--- src/rtl/magic_square_gen.sv ---
// Sequential producer of the eight Lo Shu symmetries (4 rotations x optional mirror),
// each shifted by a latched offset, presented as a 3x3 grid over a valid/ready handshake.
module magic_square_gen #(
   parameter int MAX_OFFSET = 6
) (
   input  logic       clock,
   input  logic       reset,
   input  logic       start,
   input  logic [3:0] offset,
   input  logic       ready,
   output logic       valid,
   output logic [3:0] num1,
   output logic [3:0] num2,
   output logic [3:0] num3,
   output logic [3:0] num4,
   output logic [3:0] num5,
   output logic [3:0] num6,
   output logic [3:0] num7,
   output logic [3:0] num8,
   output logic [3:0] num9,
   output logic [7:0] magic_constant,
   output logic [2:0] variant,
   output logic       last,
   output logic       busy,
   output logic       done,
   output logic       error
);

   typedef enum logic [1:0] {
      IDLE,
      PRESENT,
      FINISH
   } state_t;

   localparam logic [3:0] MAX_OFF = 4'(MAX_OFFSET);

   // Cell k of the returned grid is row-major position k (0 = top-left).
   function automatic logic [8:0][3:0] build_square(input logic [2:0] v, input logic [3:0] off);
      logic [3:0]       g   [9];
      logic [3:0]       t   [9];
      logic [8:0][3:0]  res;
      g = '{4'd2, 4'd7, 4'd6, 4'd9, 4'd5, 4'd1, 4'd4, 4'd3, 4'd8};
      t = g;
      if (v[2]) begin
         for (int r = 0; r < 3; r++)
            for (int c = 0; c < 3; c++)
               t[r*3+c] = g[r*3+2-c];
      end
      g = t;
      for (int k = 0; k < 3; k++) begin
         if (k < int'(v[1:0])) begin
            for (int r = 0; r < 3; r++)
               for (int c = 0; c < 3; c++)
                  t[r*3+c] = g[(2-c)*3+r];
            g = t;
         end
      end
      for (int i = 0; i < 9; i++) res[i] = g[i] + off;
      return res;
   endfunction

   state_t          state_q,   state_d;
   logic [3:0]      off_q,     off_d;
   logic [2:0]      variant_q, variant_d;
   logic            valid_q,   valid_d;
   logic            last_q,    last_d;
   logic            busy_q,    busy_d;
   logic            done_q,    done_d;
   logic            error_q,   error_d;
   logic [8:0][3:0] cells_q,   cells_d;
   logic [7:0]      magic_q,   magic_d;
   logic            load;

   always_comb begin
      // NOTE: every signal gets a hold/default value up front so no path leaves one unassigned, which would infer a latch.
      state_d   = state_q;
      off_d     = off_q;
      variant_d = variant_q;
      valid_d   = valid_q;
      last_d    = last_q;
      busy_d    = busy_q;
      done_d    = 1'b0;
      error_d   = 1'b0;
      cells_d   = cells_q;
      magic_d   = magic_q;
      load      = 1'b0;

      case (state_q)
         IDLE: begin
            if (start) begin
               if (offset > MAX_OFF) begin
                  error_d = 1'b1;
               end else begin
                  off_d     = offset;
                  state_d   = PRESENT;
                  valid_d   = 1'b1;
                  busy_d    = 1'b1;
                  variant_d = 3'd0;
                  last_d    = 1'b0;
                  load      = 1'b1;
               end
            end
         end
         PRESENT: begin
            if (valid_q && ready) begin
               if (variant_q == 3'd7) begin
                  state_d = FINISH;
                  valid_d = 1'b0;
                  last_d  = 1'b0;
                  done_d  = 1'b1;
               end else begin
                  variant_d = variant_q + 3'd1;
                  last_d    = (variant_q == 3'd6);
                  load      = 1'b1;
               end
            end
         end
         FINISH: begin
            state_d = IDLE;
            busy_d  = 1'b0;
         end
         default: state_d = IDLE;
      endcase

      // Grid and constant follow the variant about to be registered, so they change only on a load.
      if (load) begin
         cells_d = build_square(variant_d, off_d);
         magic_d = 8'd15 + 8'd3 * {4'd0, off_d};
      end
   end

   // NOTE: state registers use non-blocking assignments so all flops sample pre-edge values together.
   always_ff @(posedge clock or posedge reset) begin
      if (reset) begin
         state_q   <= IDLE;
         off_q     <= 4'd0;
         variant_q <= 3'd0;
         valid_q   <= 1'b0;
         last_q    <= 1'b0;
         busy_q    <= 1'b0;
         done_q    <= 1'b0;
         error_q   <= 1'b0;
         cells_q   <= '0;
         magic_q   <= 8'd0;
      end else begin
         state_q   <= state_d;
         off_q     <= off_d;
         variant_q <= variant_d;
         valid_q   <= valid_d;
         last_q    <= last_d;
         busy_q    <= busy_d;
         done_q    <= done_d;
         error_q   <= error_d;
         cells_q   <= cells_d;
         magic_q   <= magic_d;
      end
   end

   assign valid          = valid_q;
   assign variant        = variant_q;
   assign last           = last_q;
   assign busy           = busy_q;
   assign done           = done_q;
   assign error          = error_q;
   assign magic_constant = magic_q;
   assign num1           = cells_q[0];
   assign num2           = cells_q[1];
   assign num3           = cells_q[2];
   assign num4           = cells_q[3];
   assign num5           = cells_q[4];
   assign num6           = cells_q[5];
   assign num7           = cells_q[6];
   assign num8           = cells_q[7];
   assign num9           = cells_q[8];

endmodule
--- config.mk ---
export PLATFORM = ihp-sg13g2
export DESIGN_NAME = magic_square_gen
export DESIGN_NICKNAME = d
export VERILOG_FILES = /design/src/rtl/magic_square_gen.sv
export SDC_FILE = /design/constraint.sdc
export NUM_CORES = 1
export LEC_CHECK = 0
export BUFFER_PORTS_ARGS = -buffer_cell sg13g2_buf_2
export CAP_MARGIN = 15
export CELL_PAD_IN_SITES_DETAIL_PLACEMENT = 1
export CELL_PAD_IN_SITES_GLOBAL_PLACEMENT = 2
export CORE_MARGIN = 30
export CORE_UTILIZATION = 32
export CTS_CLUSTER_DIAMETER = 60
export DETAILED_ROUTE_END_ITERATION = 10
export GPL_TIMING_DRIVEN = 0
export PLACE_DENSITY = 0.87
export RECOVER_POWER = 25
export SKIP_LAST_GASP = 1
export SYNTH_ARGS = -nofsm -noshare
export SYNTH_HDL_FRONTEND = slang
export SYNTH_SLANG_ARGS = --single-unit
--- constraint.sdc ---
create_clock -name clock -period 1.45 [get_ports clock]
set_input_delay 0.2175 -clock clock [delete_from_list [all_inputs] [get_ports clock]]
set_output_delay 0.2175 -clock clock [all_outputs]
set_load 0.01 [all_outputs]
* Word level (Yosys, flattened, before mapping)
Cells that the tools add are included.
** Operators by class
- $add $sub $neg :: 11
- Multiply operators :: 1
- Div/mod/pow operators :: 0
- Order comparisons :: 4
- Eq/ne operators :: 8
- Shift operators :: 0
- Muxes and demuxes :: 40
- Bitwise logic cells :: 0
- Reductions and logical operators :: 8
** Operator list (number)
- 2-to-1 mux 36 bit :: 4
- adder 4 bit :: 9
- 2-to-1 mux 35 bit :: 1
- 2-to-1 mux 1 bit :: 18
- 2-to-1 mux 3 bit :: 4
- 2-to-1 mux 4 bit :: 3
- 2-to-1 mux 2 bit :: 4
- != test 2 bit, second input constant :: 4
- case mux 1 bit (2 select lines) :: 4
- AND reduction 4 bit :: 2
- adder 4 x 6 -> 7 bit, first input constant :: 1
- == test 3 bit, second input constant :: 2
- multiplier 2 x 4 -> 6 bit, first input constant :: 1
- case mux 3 bit (2 select lines) :: 1
- AND reduction 5 bit :: 1
- > comparator 4 x 3 -> 1 bit, second input constant :: 1
- less-than comparator 1 x 2 -> 1 bit, first input constant :: 2
- case mux 2 bit (2 select lines) :: 1
- nonzero test 2 bit :: 2
- adder 3 x 1 -> 3 bit, second input constant :: 1
- AND reduction 3 bit :: 1
- == test 2 x 1 -> 1 bit, second input constant :: 1
- == test 2 bit, second input constant :: 1
- logical NOT 2 bit :: 1
- 2 further kinds :: 2
** Storage, ports and cells
- Bits in registers :: 58
- Bits in latches :: 0
- RAM bits :: 0
- Bits in read-only memories :: 0
- Input bits :: 8
- Output and inout port bits :: 52
- Logic and storage cells :: 90
- Memories kept :: 0

* Logic depth before layout (Yosys ltp)
Gate-level depths: netlist of the first run.
- Word-level depth :: 10
- Gate-level depth with buffers :: 10
- Mapped depth without buffers :: 8

* Least setup slack after synthesis of the first run
No wires, ideal clock.
- Kind :: reg2reg
- Start :: reg valid_q (netlist: valid)
- End :: reg cells_q, in the netlist num4[3]
- Library setup time :: 0.126 ns
- Arrival time :: 1.321 ns
- Required time :: 1.324 ns
- Setup slack :: 0.003 ns
- Cell stages (with the launch flop) :: 11
- Path buffers :: 3
- Clock period less this slack :: 1.447 ns
- Cell sequence :: dfrbpq_1 and2_1 buf_2 nand3_1 buf_4 a221oi_1 buf_8 nor2_1 o21ai_1 xor2_1 o21ai_1
** On the way
- Word-level cells in the longest chain between the ends :: 9
- Elaborated cells between the ends (all ways) :: 14
- Those cells by class :: add/sub: 1; order compare: 3; mux: 9; reduce/logical: 1
** Ends and longest elaborated chain
- start: declaration :: line 65 : logic valid_q, valid_d;
- start signal: assignment :: line 149 : valid_q <= valid_d;
- logical AND 1 bit * :: line 105 : if (valid_q && ready) begin
- 2-to-1 mux 3 bit * :: line 105
- case mux 3 bit (2 select lines) * :: line 88 : case (state_q)
- named net variant_d[1] :: line 64 : logic [2:0] variant_q, variant_d;
- less-than comparator 1 x 2 -> 1 bit :: line 51 : if (k < int'(v[1:0])) begin
- 2-to-1 mux 36 bit (2 in series) :: line 51
- 2-to-1 mux 36 bit * :: line 51
- 2-to-1 mux 36 bit * :: line 126 : if (load) begin
- adder 4 bit * :: line 58 : for (int i = 0; i < 9; i++) res[i] = g[i] + off;
- end signal: assignment :: line 154 : cells_q <= cells_d;
- end: declaration :: line 70 : logic [8:0][3:0] cells_q, cells_d;
The timed path passes the listed nets; every way through them passes the cells marked *. The select of a mux whose other input is x is not followed.
A chain may end at the register's enable or synchronous reset.

* Worst setup path in the final report of the first run
- Start :: reg state_q[0]
- End :: reg cells_q, in the netlist num4[3]
** On the way
- Word-level cells in the longest chain between the ends :: 8
- Elaborated cells between the ends (all ways) :: 14
- Those cells by class :: add/sub: 1; order compare: 3; eq/ne: 1; mux: 8; reduce/logical: 1
** Ends and longest elaborated chain
- start: declaration :: line 62 : state_t state_q, state_d;
- start signal: assignment :: line 146 : state_q <= state_d;
- == test 2 x 1 -> 1 bit or logical NOT 2 bit (tied branches) :: line 88
- case mux 3 bit (2 select lines) * :: line 88
- named net variant_d[1] :: line 64
- less-than comparator 1 x 2 -> 1 bit :: line 51
- 2-to-1 mux 36 bit (2 in series) :: line 51
- 2-to-1 mux 36 bit * :: line 51
- 2-to-1 mux 36 bit * :: line 126
- adder 4 bit * :: line 58
Marks and branches as above.

==> metrics.md, run 1 <==
| Metric | Value |
|---|---|
| DP Wirelength | `10,600 um` |
| Die Height | `187 um` |
| PD cells | `1180 nW/um2` |
| Area delta synth->final | `32.3%` |
| IO Pins | `60` |
| Via density per instance | `6.06` |
| Sequential cell area | `2260 um2` |
| Max-slew violation count | `0` |
| Register bit total from synthesis | `46` |
| First-pass GRT wire length | `21,400 um` |
| P_leak | `0.550 uW` |
| Nets | `496` |
| WP buf/inv | `5` |
| Post-synth top area share | `43.7%` |
| Share of power burned in registers | `34.3%` |
| Final WS setup | `-0.0678 ns` |
| Reg clk slew, reported paths | `0.05 ns` |
| Sink Count | `46` |
| Vias in the first global route | `3,038` |
| Die area | `35,000 um2` |
| Post-DRT Antenna Nets | `0` |
| Largest stage delay, worst path | `0.21 ns` |
| Synth top area cells | `dfrbpq_1 (44%), o21ai_1 (7.0%), xnor2_1 (6.8%)` |
| Clk_skew | `0.00673 ns` |
| Count of cell types in the netlist | `35` |
| Post-CTS Hold Buffers | `0` |
| Failing checks | `setup timing` |
| Cts bufs inserted | `9` |
| Fraction of layout cells with a size suffix above 1 | `29.1%` |
| Multi-input gate area | `2620 um2` |
| Initial core utilization | `32.6%` |
| Metal4 WL | `460 um` |
| Syn Inst Count | `346` |
| Slew @ Worst Pin | `0.281 ns` |
| Gate power share | `59.1%` |
| Most frequent cells in the layout | `buf_2 (72), buf_1 (68), dfrbpq_1 (41)` |
| RSZ-0062 raised after global routing | `true` |
| WS Path Type | `reg -> reg` |
| Aggregate global routing overflow | `0` |
| Max transition margin | `88.8%` |
| Crit path max-delay family | `buffers and inverters` |
| Hold WC Path Type | `in -> reg` |
| Crit-path slowest cell | `dfrbpq_2` |
| Drt drc | `0` |
| Row cnt | `33` |
| Initial antenna violation count | `0` |
| Max-fanout violation count | `0` |
| Routed vias | `2,958` |
| Synth warn | `1` |
| Metal2 Routed Length | `8570 um` |
| Core area | `15,800 um2` |
| Outcome | `finished with violations` |
| Fin Hold WS | `0.256 ns` |
| Worst Path Required | `1.56 ns` |
| Fmax | `659 MHz` |
| VDD IR max | `21.7 mV` |
| Post-synthesis area per instance | `14.9 um2` |
| Setup TNS | `-0.511 ns` |
| Post-Route WL | `15,200 um` |
| Net Sw Frac | `37.5%` |
| Largest net degree at the start of global routing | `9` |
| CP startpoint kind | `flip-flop` |
| Cell taking the most area after synthesis | `dfrbpq_1` |
| Total GRT Usage | `5.47%` |
| Post-DR wirelength/cell | `31.2 um` |
| Endpoints failing setup | `16` |
| Setup crit end kind | `flip-flop` |
| Cell Int Power | `5020 uW` |
| Fin. Hold Viols | `0` |
| Worst-skew pair later-pin latency | `0.23 ns` |
| Initial DRC Count | `133` |
| CP Cell Sequence | `nor2b_2, buf_8, nand3_1, buf_4, a221oi_1, buf_2, buf_8, buf_16, nor2_2, o21ai_1, xor2_1, o21ai_1` |
| N_taps | `0` |
| Fin crit period | `1.52 ns` |
| RePlAce Congestion | `0.504` |
| Post-synthesis cell area | `5160 um2` |
| ANT cells | `0` |
| Die X | `187 um` |
| Clock Power Share | `6.6%` |
| Most common cell after layout, fill and taps aside | `buf_2` |
| Clk buf depth | `2` |
| Max_cap viols | `0` |
| CTS tree | `done` |
| DR WL Metal3 | `6190 um` |
| Final clock period utilization by the worst path | `105%` |
| Register area share after synthesis | `43.7%` |
| Placed Area | `5860 um2` |
| Layout Cell Area excl Fill | `6830 um2` |
| Filler cells | `1,155` |
| Util after Layout | `43.2%` |
| CTS H-Tree Depth | `3` |
| Switch Pwr | `3020 uW` |
| Worst EP arrival | `1.63 ns` |
| 1st-pass router iterations | `4` |
| Port Buffer Count | `57` |
| Clk root buf | `buf_4` |
| Worst-path fanout max | `6` |
## timing repair
action | in CTS | in global routing
endpoints found under the hold margin | 0 | 0
setup buffers | 31 | 19
pin swaps | 22 | 36
endpoints found under the setup margin | 34 | 31
resized for setup | 57 | 36
## registers in the layout (all words and copies together) (netlist names)
register and count:
num4 3, busy 1, num8 2, num5 3
done 1, error 1, num7 3, magic_constant 5
num6 2, num1 4, last 1, num9 3
num2 4, state_q 2, num3 3, valid 1
off_q 4, variant 3
## Yosys cell counts (all sizes together)
library cell,count
or2,5
nand4,6
inv,22
a22oi,4
mux2,10
buf,31
a21o,9
o21ai,40
xnor2,24
a221oi,6
dfrbpq,46
and4,1
nor2b,3
and2,8
or3,2
or4,1
nor3,8
nand2,45
nor2,24
nor4,5
xor2,6
tielo,1
nand2b,12
a21oi,18
nand3,7
and3,2
## metal layers
metal   share of wire [%]  vias to the layer above  GRT usage [%]
Metal1                  -                     1475              -
Metal3                 41                       90           8.27
Metal2                 56                     1393           14.3
Metal4                3.0                        0              0
Metal5                  0                        -              0
## worst register-to-register path: stages, from the launching register on
cell,delay [ns]
dfrbpq_2,0.21
nor2b_2,0.14
buf_8,0.10
nand3_1,0.08
buf_4,0.10
a221oi_1,0.14
buf_2,0.13
buf_8,0.08
buf_16,0.07
nor2_2,0.04
o21ai_1,0.12
xor2_1,0.14
o21ai_1,0.06
## final cells by class
type	count	share of cell area, %
inverters	22	1.94
clock buffers	9	1.91
clock inverters	2	0.159
tie cells	2	0.213
repair buffers	132	19.5
flip-flops and latches	46	33.1
multi-input cells	246	38.4
plain buffers	29	4.76
## power groups by stage
| stage | registers, uW | logic (uW) | clock network (uW) |
|---|---|---|---|
| floorplan | 2830 | 2400 | 0 |
| global placement | 2770 | 3600 | 0 |
| detailed placement | 2780 | 3770 | 0 |
| CTS | 2760 | 4290 | 541 |
| global route | 2810 | 5190 | 585 |
| finish | 2760 | 4760 | 530 |
## metrics by stage
stage | setup slack, ns | power, uW | std cells
global placement | -0.294 | 6370 | 404
floorplan | 0.00268 | 5230 | 347
finish | -0.0678 | 8040 | 488
CTS | -0.0148 | 7590 | 470
global route | -0.156 | 8580 | 488
detailed placement | -0.542 | 6560 | 429
## path summary, 6_finish.rpt
check	start	to	cells past startpoint	slack (ns)
worst max-delay path	state_q[0]	num4[3]	12	-0.07
worst min-delay path	offset[3]	error	3	0.26
worst max register to register	state_q[0]	num4[3]	12	-0.07
worst min register to register	num5[2]	num5[2]	2	0.28
max in group asynchronous	reset	num6[3]	5	0.65
min in group asynchronous	reset	num2[1]	4	0.47
## cell families (layout without fill, tap and decap cells)
group / count (synthesis) / after routing / share of synthesized area, %
xor+xnor: 30 / 30 / 8.44
buf+inv: 53 / 194 / 7.53
compound gates: 77 / 77 / 14.9
other cells: 1 / 2 / 0.141
simple gates: 129 / 129 / 21.7
flops: 46 / 46 / 43.7
mux: 10 / 10 / 3.52
Power figures use the tool's default switching activity.
==> inputs of run 2 (changes only) <==
--- a/config.mk
+++ b/config.mk
@@ -5,7 +5,7 @@
 export SDC_FILE = /design/constraint.sdc
 export NUM_CORES = 1
 export LEC_CHECK = 0
-export BUFFER_PORTS_ARGS = -buffer_cell sg13g2_buf_2
+export BUFFER_PORTS_ARGS = -buffer_cell sg13g2_buf_4
 export CAP_MARGIN = 15
 export CELL_PAD_IN_SITES_DETAIL_PLACEMENT = 1
 export CELL_PAD_IN_SITES_GLOBAL_PLACEMENT = 2
@@ -14,6 +14,7 @@
 export CTS_CLUSTER_DIAMETER = 60
 export DETAILED_ROUTE_END_ITERATION = 10
 export GPL_TIMING_DRIVEN = 0
+export HOLD_SLACK_MARGIN = 0.06
 export PLACE_DENSITY = 0.87
 export RECOVER_POWER = 25
 export SKIP_LAST_GASP = 1
==> run 2 against run 1 <==
The run still ends with setup timing unresolved. Count of clock-buffer cells in the layout did not move. Flip-flop and latch count did not move. Sequential power barely moved. Design area rose by 6.6%. Clock power barely moved. Largest power group unchanged. Highest routed layer unchanged.
==> metrics.md, run 2 (synthesis gave the netlist of run 1 again) <==
| Metric | Value |
|---|---|
| Outcome | `finished with violations` |
| Failing checks | `setup timing` |
| Die area | `35,000 um2 (unchanged)` |
| Row cnt | `33 (unchanged)` |
| Routed vias | `2,991 (+1.1%)` |
| Initial core utilization | `32.6% (unchanged)` |
| Setup TNS | `-0.662 ns (-0.151 ns)` |
| Most frequent cells in the layout | `buf_4 (66), buf_1 (65), dfrbpq_1 (41)` |
| Final clock period utilization by the worst path | `106% (+1.7 points)` |
| CP Cell Sequence | `and2_1, buf_8, nand3_1, buf_4, a221oi_1, buf_2, buf_8, xnor2_1, nand2b_1, xor2_1, o21ai_1` |
| Clk root buf | `buf_4` |
| Largest net degree at the start of global routing | `9 (unchanged)` |
| Sink Count | `46 (unchanged)` |
| Aggregate global routing overflow | `0 (unchanged)` |
| N_taps | `0 (unchanged)` |
| Post-DR wirelength/cell | `31.1 um (-0.36%)` |
| Core area | `15,800 um2 (unchanged)` |
| Max-fanout violation count | `0 (unchanged)` |
| Clk_skew | `0.00808 ns (+0.00135 ns)` |
| Fraction of layout cells with a size suffix above 1 | `31.1% (+2.0 points)` |
| Initial DRC Count | `168 (+26%)` |
| Placed Area | `6170 um2 (+5.3%)` |
| 1st-pass router iterations | `4 (unchanged)` |
| Max reg flops | `5 (unchanged)` |
| Vias in the first global route | `3,092 (+1.8%)` |
| Max transition margin | `88.1% (-0.67 points)` |
| Dpl ws | `-0.581 ns (-0.0393 ns)` |
| Worst-path fanout max | `3 (-3)` |
| Fmax | `649 MHz (-1.6%)` |
| Filler cells | `1,123 (-2.8%)` |
| PD cells | `1170 nW/um2 (-0.79%)` |
| CP startpoint kind | `flip-flop` |
| Largest stage delay, worst path | `0.20 ns (about the same)` |
| Port Buffer Count | `57 (unchanged)` |
| Reg clk slew, reported paths | `0.05 ns (about the same)` |
| Fin crit period | `1.54 ns (+0.0241 ns)` |
| Most common cell after layout, fill and taps aside | `buf_4` |
| Sequential cell area | `2260 um2 (unchanged)` |
| Fin. Hold Viols | `0 (unchanged)` |
| Via density per instance | `6.04 (-0.31%)` |
| Total GRT Usage | `5.72% (+0.25 points)` |
| Multi-input gate area | `2650 um2 (+1.0%)` |
| Post-Route WL | `15,400 um (+1.1%)` |
| ANT cells | `0 (unchanged)` |
| Worst Path Required | `1.55 ns (about the same)` |
| IO Pins | `60 (unchanged)` |
| Post-DRT Antenna Nets | `0 (unchanged)` |
| Final WS setup | `-0.0919 ns (-0.0241 ns)` |
| Critical path's most frequent cell | `buf_8` |
| P_leak | `0.534 uW (-2.7%)` |
| Slew @ Worst Pin | `0.298 ns (+0.0167 ns)` |
| Clk buf depth | `2 (unchanged)` |
| Post-CTS Hold Buffers | `0 (unchanged)` |
| Cts bufs inserted | `9 (unchanged)` |
| WS Path Type | `reg -> reg` |
| Max-slew violation count | `0 (unchanged)` |
| RSZ-0062 raised after global routing | `true` |
| First-pass GRT wire length | `22,100 um (+3.1%)` |
| Worst EP arrival | `1.64 ns (about the same)` |
| Worst-skew pair later-pin latency | `0.24 ns (about the same)` |
| Crit-path slowest cell | `dfrbpq_2` |
| Die X | `187 um (unchanged)` |
| Layout Cell Area excl Fill | `7280 um2 (+6.6%)` |
| Initial antenna violation count | `0 (unchanged)` |
| Area delta synth->final | `41.0%` |
| Setup crit end kind | `flip-flop` |
| Hold WC Path Type | `in -> reg` |
| VDD IR max | `27.9 mV (+29%)` |
| CTS tree | `done` |
| Endpoints failing setup | `14 (-2)` |
| RePlAce Congestion | `0.501 (-0.58%)` |
| DP Wirelength | `11,000 um (+3.8%)` |
| Max_cap viols | `0 (unchanged)` |
| Nets | `503 (+1.4%)` |
| Die Height | `187 um (unchanged)` |
| CTS H-Tree Depth | `3 (unchanged)` |
| Drt drc | `0 (unchanged)` |
| Final Total Pwr | `8510 uW (+5.7%)` |
[run 2: changes by cell type in the layout (fill, tap and decap cells not counted), sizes merged]
cell	before	now
dlygate4sd2	0	1
buf	170	176
[run 2: per-layer routing]
metal	vias up	wire length, um	track usage, %
Metal1	1490	-	-
Metal2	1409	8420	14.7
Metal3	92	6290	8.70
Metal4	0	684	0.155
Metal5	-	0	0
[run 2: final timing paths]
| kind | slack (ns) | cells past startpoint | to | from |
|---|---|---|---|---|
| worst max-delay path | -0.09 | 11 | num1[2] | valid |
| worst min-delay path | 0.23 | 3 | error | offset[3] |
| worst max register to register | -0.09 | 11 | num1[2] | valid |
| worst min register to register | 0.28 | 2 | magic_constant[3] | magic_constant[3] |
| max in group asynchronous | 0.49 | 5 | error | reset |
| min in group asynchronous | 0.62 | 4 | num2[0] | reset |
[run 2: power breakdown]
group,total (uW),internal (uW),switching (uW)
logic,5200,2640,2560
registers,2780,2540,240
clock network,531,233,297
[run 2: final cells by class]
type,instances,share of cell area (%)
Multi-Input combinational cell,246,36.4
Sequential cell,46,31.1
Timing Repair Buffer,138,23.9
Buffer,30,4.64
Clock buffer,9,1.80
Inverter,22,1.80
Tie cell,2,0.200
Clock inverter,2,0.150
[run 2: per-stage QoR]
stage | util, % | cells | hold WS [ns]
6_report | 46.0 | 495 | 0.226
5_1_grt | 46.0 | 495 | 0.204
4_1_cts | 43.8 | 477 | 0.215
3_5_place_dp | 39.1 | 429 | 0.281
3_3_place_gp | 37.9 | 404 | 0.279
2_1_floorplan | - | 347 | 0.287
[run 2: repair_timing]
action	CTS	global route
setup buffers	38	19
pin swaps	35	42
setup endpoints to repair	34	31
gates resized for setup	65	46
cloned	0	0
[run 2: critical path, delay by kind of cell, from the launching register on]
family | cells | cell delay [ns]
AND/OR/NAND/NOR | 3 | 0.32
flip-flops | 1 | 0.20
XOR/XNOR | 2 | 0.21
buffers and inverters | 4 | 0.40
AO/OA/AOI/OAI | 2 | 0.26
==> inputs of run 3 (changes only) <==
--- a/config.mk
+++ b/config.mk
@@ -15,9 +15,10 @@
 export DETAILED_ROUTE_END_ITERATION = 10
 export GPL_TIMING_DRIVEN = 0
 export HOLD_SLACK_MARGIN = 0.06
-export PLACE_DENSITY = 0.87
+export PLACE_DENSITY_LB_ADDON = 0.1
 export RECOVER_POWER = 25
 export SKIP_LAST_GASP = 1
 export SYNTH_ARGS = -nofsm -noshare
 export SYNTH_HDL_FRONTEND = slang
 export SYNTH_SLANG_ARGS = --single-unit
+export TNS_END_PERCENT = 5
==> run 3 against run 2 <==
Clock skew up 0.0026 ns. Total power down 7.3%. First-iteration DRC count down 30%. Worst setup slack better by 0.00069 ns. Design area down 5.9%. Die area unchanged. The flow still finishes with violations (setup timing). Cell count down 4.8%. Non-clock buffer count down 24. Combinational power down 12%. Critical path depth unchanged.
==> metrics.md, run 3 (synthesis gave the netlist of run 1 again) <==
| Metric | Value |
|---|---|
| Sink Count | `46 (unchanged)` |
| Fin crit period | `1.54 ns (-0.000692 ns)` |
| Worst-path fanout max | `4 (+1)` |
| Worst Path Required | `1.54 ns (about the same)` |
| Aggregate global routing overflow | `0 (unchanged)` |
| Total GRT Usage | `5.75% (+0.031 points)` |
| Metal4 WL | `269 um (-61%)` |
| Clk_skew | `0.0107 ns (+0.00261 ns)` |
| 1st-pass router iterations | `4 (unchanged)` |
| Die area | `35,000 um2 (unchanged)` |
| Max-fanout violation count | `0 (unchanged)` |
| Max Used Layer | `Metal5` |
| Reg clk slew, reported paths | `0.05 ns (about the same)` |
| Most common cell after layout, fill and taps aside | `buf_4` |
| Worst-skew pair later-pin latency | `0.24 ns (about the same)` |
| CP startpoint kind | `flip-flop` |
| Post-CTS Hold Buffers | `0 (unchanged)` |
| Initial core utilization | `32.6% (unchanged)` |
| N_taps | `0 (unchanged)` |
| Final clock period utilization by the worst path | `106% (about the same)` |
| Cts bufs inserted | `9 (unchanged)` |
| Post-DR wirelength/cell | `31.4 um (+1.0%)` |
| Fin. Hold Viols | `0 (unchanged)` |
| Routed vias | `2,768 (-7.5%)` |
| Clk buf depth | `2 (unchanged)` |
| Final Total Pwr | `7880 uW (-7.3%)` |
| Outcome | `finished with violations` |
| Fraction of layout cells with a size suffix above 1 | `25.3% (-5.8 points)` |
| Endpoints failing setup | `20 (+6)` |
| Drt drc | `0 (unchanged)` |
| Core area | `15,800 um2 (unchanged)` |
| Metal2 Routed Length | `8040 um (-4.4%)` |
| Hold WC Path Type | `in -> reg` |
| Crit-path slowest cell | `a221oi_1` |
| DR WL Metal3 | `6450 um (+2.6%)` |
| Die Height | `187 um (unchanged)` |
| CP Cell Sequence | `nor2b_2, buf_8, nand3_1, buf_4, buf_1, and2_2, buf_1, xor2_1, a221oi_1, nor3_1, a221oi_1` |
| Initial antenna violation count | `0 (unchanged)` |
| Via density per instance | `5.88 (-2.7%)` |
| Dpl ws | `-0.514 ns (+0.0666 ns)` |
| Most frequent cells in the layout | `buf_4 (67), buf_1 (54), nand2_1 (43)` |
| DP Wirelength | `11,500 um (+3.9%)` |
| RePlAce Congestion | `0.492 (-1.9%)` |
| VDD IR max | `14.2 mV (-49%)` |
| Vias in the first global route | `2,933 (-5.1%)` |
| RSZ-0062 raised after global routing | `true` |
| Max_cap viols | `0 (unchanged)` |
| WS Path Type | `reg -> reg` |
| Setup TNS | `-0.707 ns (-0.0452 ns)` |
| Area delta synth->final | `32.7%` |
| Max reg flops | `5 (unchanged)` |
| Failing checks | `setup timing` |
| Final WS setup | `-0.0912 ns (+0.000692 ns)` |
| Initial DRC Count | `117 (-30%)` |
| IO Pins | `60 (unchanged)` |
| Filler cells | `1,111 (-1.1%)` |
| Max-slew violation count | `0 (unchanged)` |
| Row cnt | `33 (unchanged)` |
| Clk root buf | `buf_4` |
| Slew @ Worst Pin | `0.262 ns (-0.0353 ns)` |
| Fmax | `649 MHz (about the same)` |
| Nets | `479 (-4.8%)` |
| Port Buffer Count | `57 (unchanged)` |
| P_leak | `0.565 uW (+5.7%)` |
| Max transition margin | `89.5% (+1.4 points)` |
| PD cells | `1150 nW/um2 (-1.5%)` |
| Setup crit end kind | `flip-flop` |
| Die X | `187 um (unchanged)` |
| First-pass GRT wire length | `21,800 um (-1.4%)` |
| CTS tree | `done` |
| ANT cells | `0 (unchanged)` |
| Largest net degree at the start of global routing | `9 (unchanged)` |
| CTS H-Tree Depth | `3 (unchanged)` |
| Post-DRT Antenna Nets | `0 (unchanged)` |
| Post-Route WL | `14,800 um (-3.9%)` |
| Largest stage delay, worst path | `0.23 ns (+0.03 ns)` |
| Worst EP arrival | `1.63 ns (about the same)` |
## run 3: cell types whose count changed in the layout (fill, tap and decap cells not counted), sizes merged
cell	previous run	this run
dlygate4sd2	1	3
buf	176	150
## run 3: power breakdown
part           internal [uW]  total (uW)  switching [uW]
registers               2530        2760             228
clock network            233         541             308
logic                   2280        4580            2300
## run 3: path summary, 6_finish.rpt
path | cells after the start | start | endpoint | slack (ns)
min in group asynchronous | 3 | reset | num2[0] | 0.56
max in group asynchronous | 5 | reset | magic_constant[1] | 0.31
min reg2reg | 2 | num5[2] | num5[2] | 0.28
min | 4 | start | error | 0.26
max reg2reg | 11 | state_q[0] | num1[3] | -0.09
max | 11 | state_q[0] | num1[3] | -0.09
## run 3: cell type report
cell class	count	area [um2]	share of cell area (%)
Multi-Input combinational cell	246	2570	37.5
Sequential cell	46	2260	33.0
Timing Repair Buffer	115	1460	21.3
Buffer	29	281	4.11
Clock buffer	9	131	1.91
Inverter	22	127	1.86
Tie cell	2	14.5	0.212
Clock inverter	2	10.9	0.159
## run 3: worst max-delay path: cells and delay by family (launching register included)
kind	cells	cell delay, ns
and+or+nand+nor	4	0.40
xor gates and xnor gates	1	0.11
AOI/OAI and AO/OA	2	0.33
buffers and inverters	4	0.36
DFF	1	0.20
## run 3: repair_timing
item,4_1_cts,5_1_grt
setup buffers,20,15
setup endpoints to repair,35,31
resized for setup,43,20
gates cloned,0,0
pin swaps,15,19
## run 3: per-stage QoR
step / utilization [%] / cells / cell area, um2 / hold WS, ns
3_3_place_gp: 37.9 / 404 / 5990 / 0.275
5_1_grt: 43.3 / 471 / 6850 / 0.243
4_1_cts: 41.9 / 459 / 6620 / 0.243
3_5_place_dp: 39.0 / 428 / 6170 / 0.279
6_report: 43.3 / 471 / 6850 / 0.260
2_1_floorplan: - / 347 / 5170 / 0.287
## run 3: routing by layer
layer / up-vias / GRT usage, %
Metal2: 1270 / 14.3
Metal4: 2 / 0.103
Metal3: 45 / 9.19
Metal1: 1451 / -
Metal5: - / 0
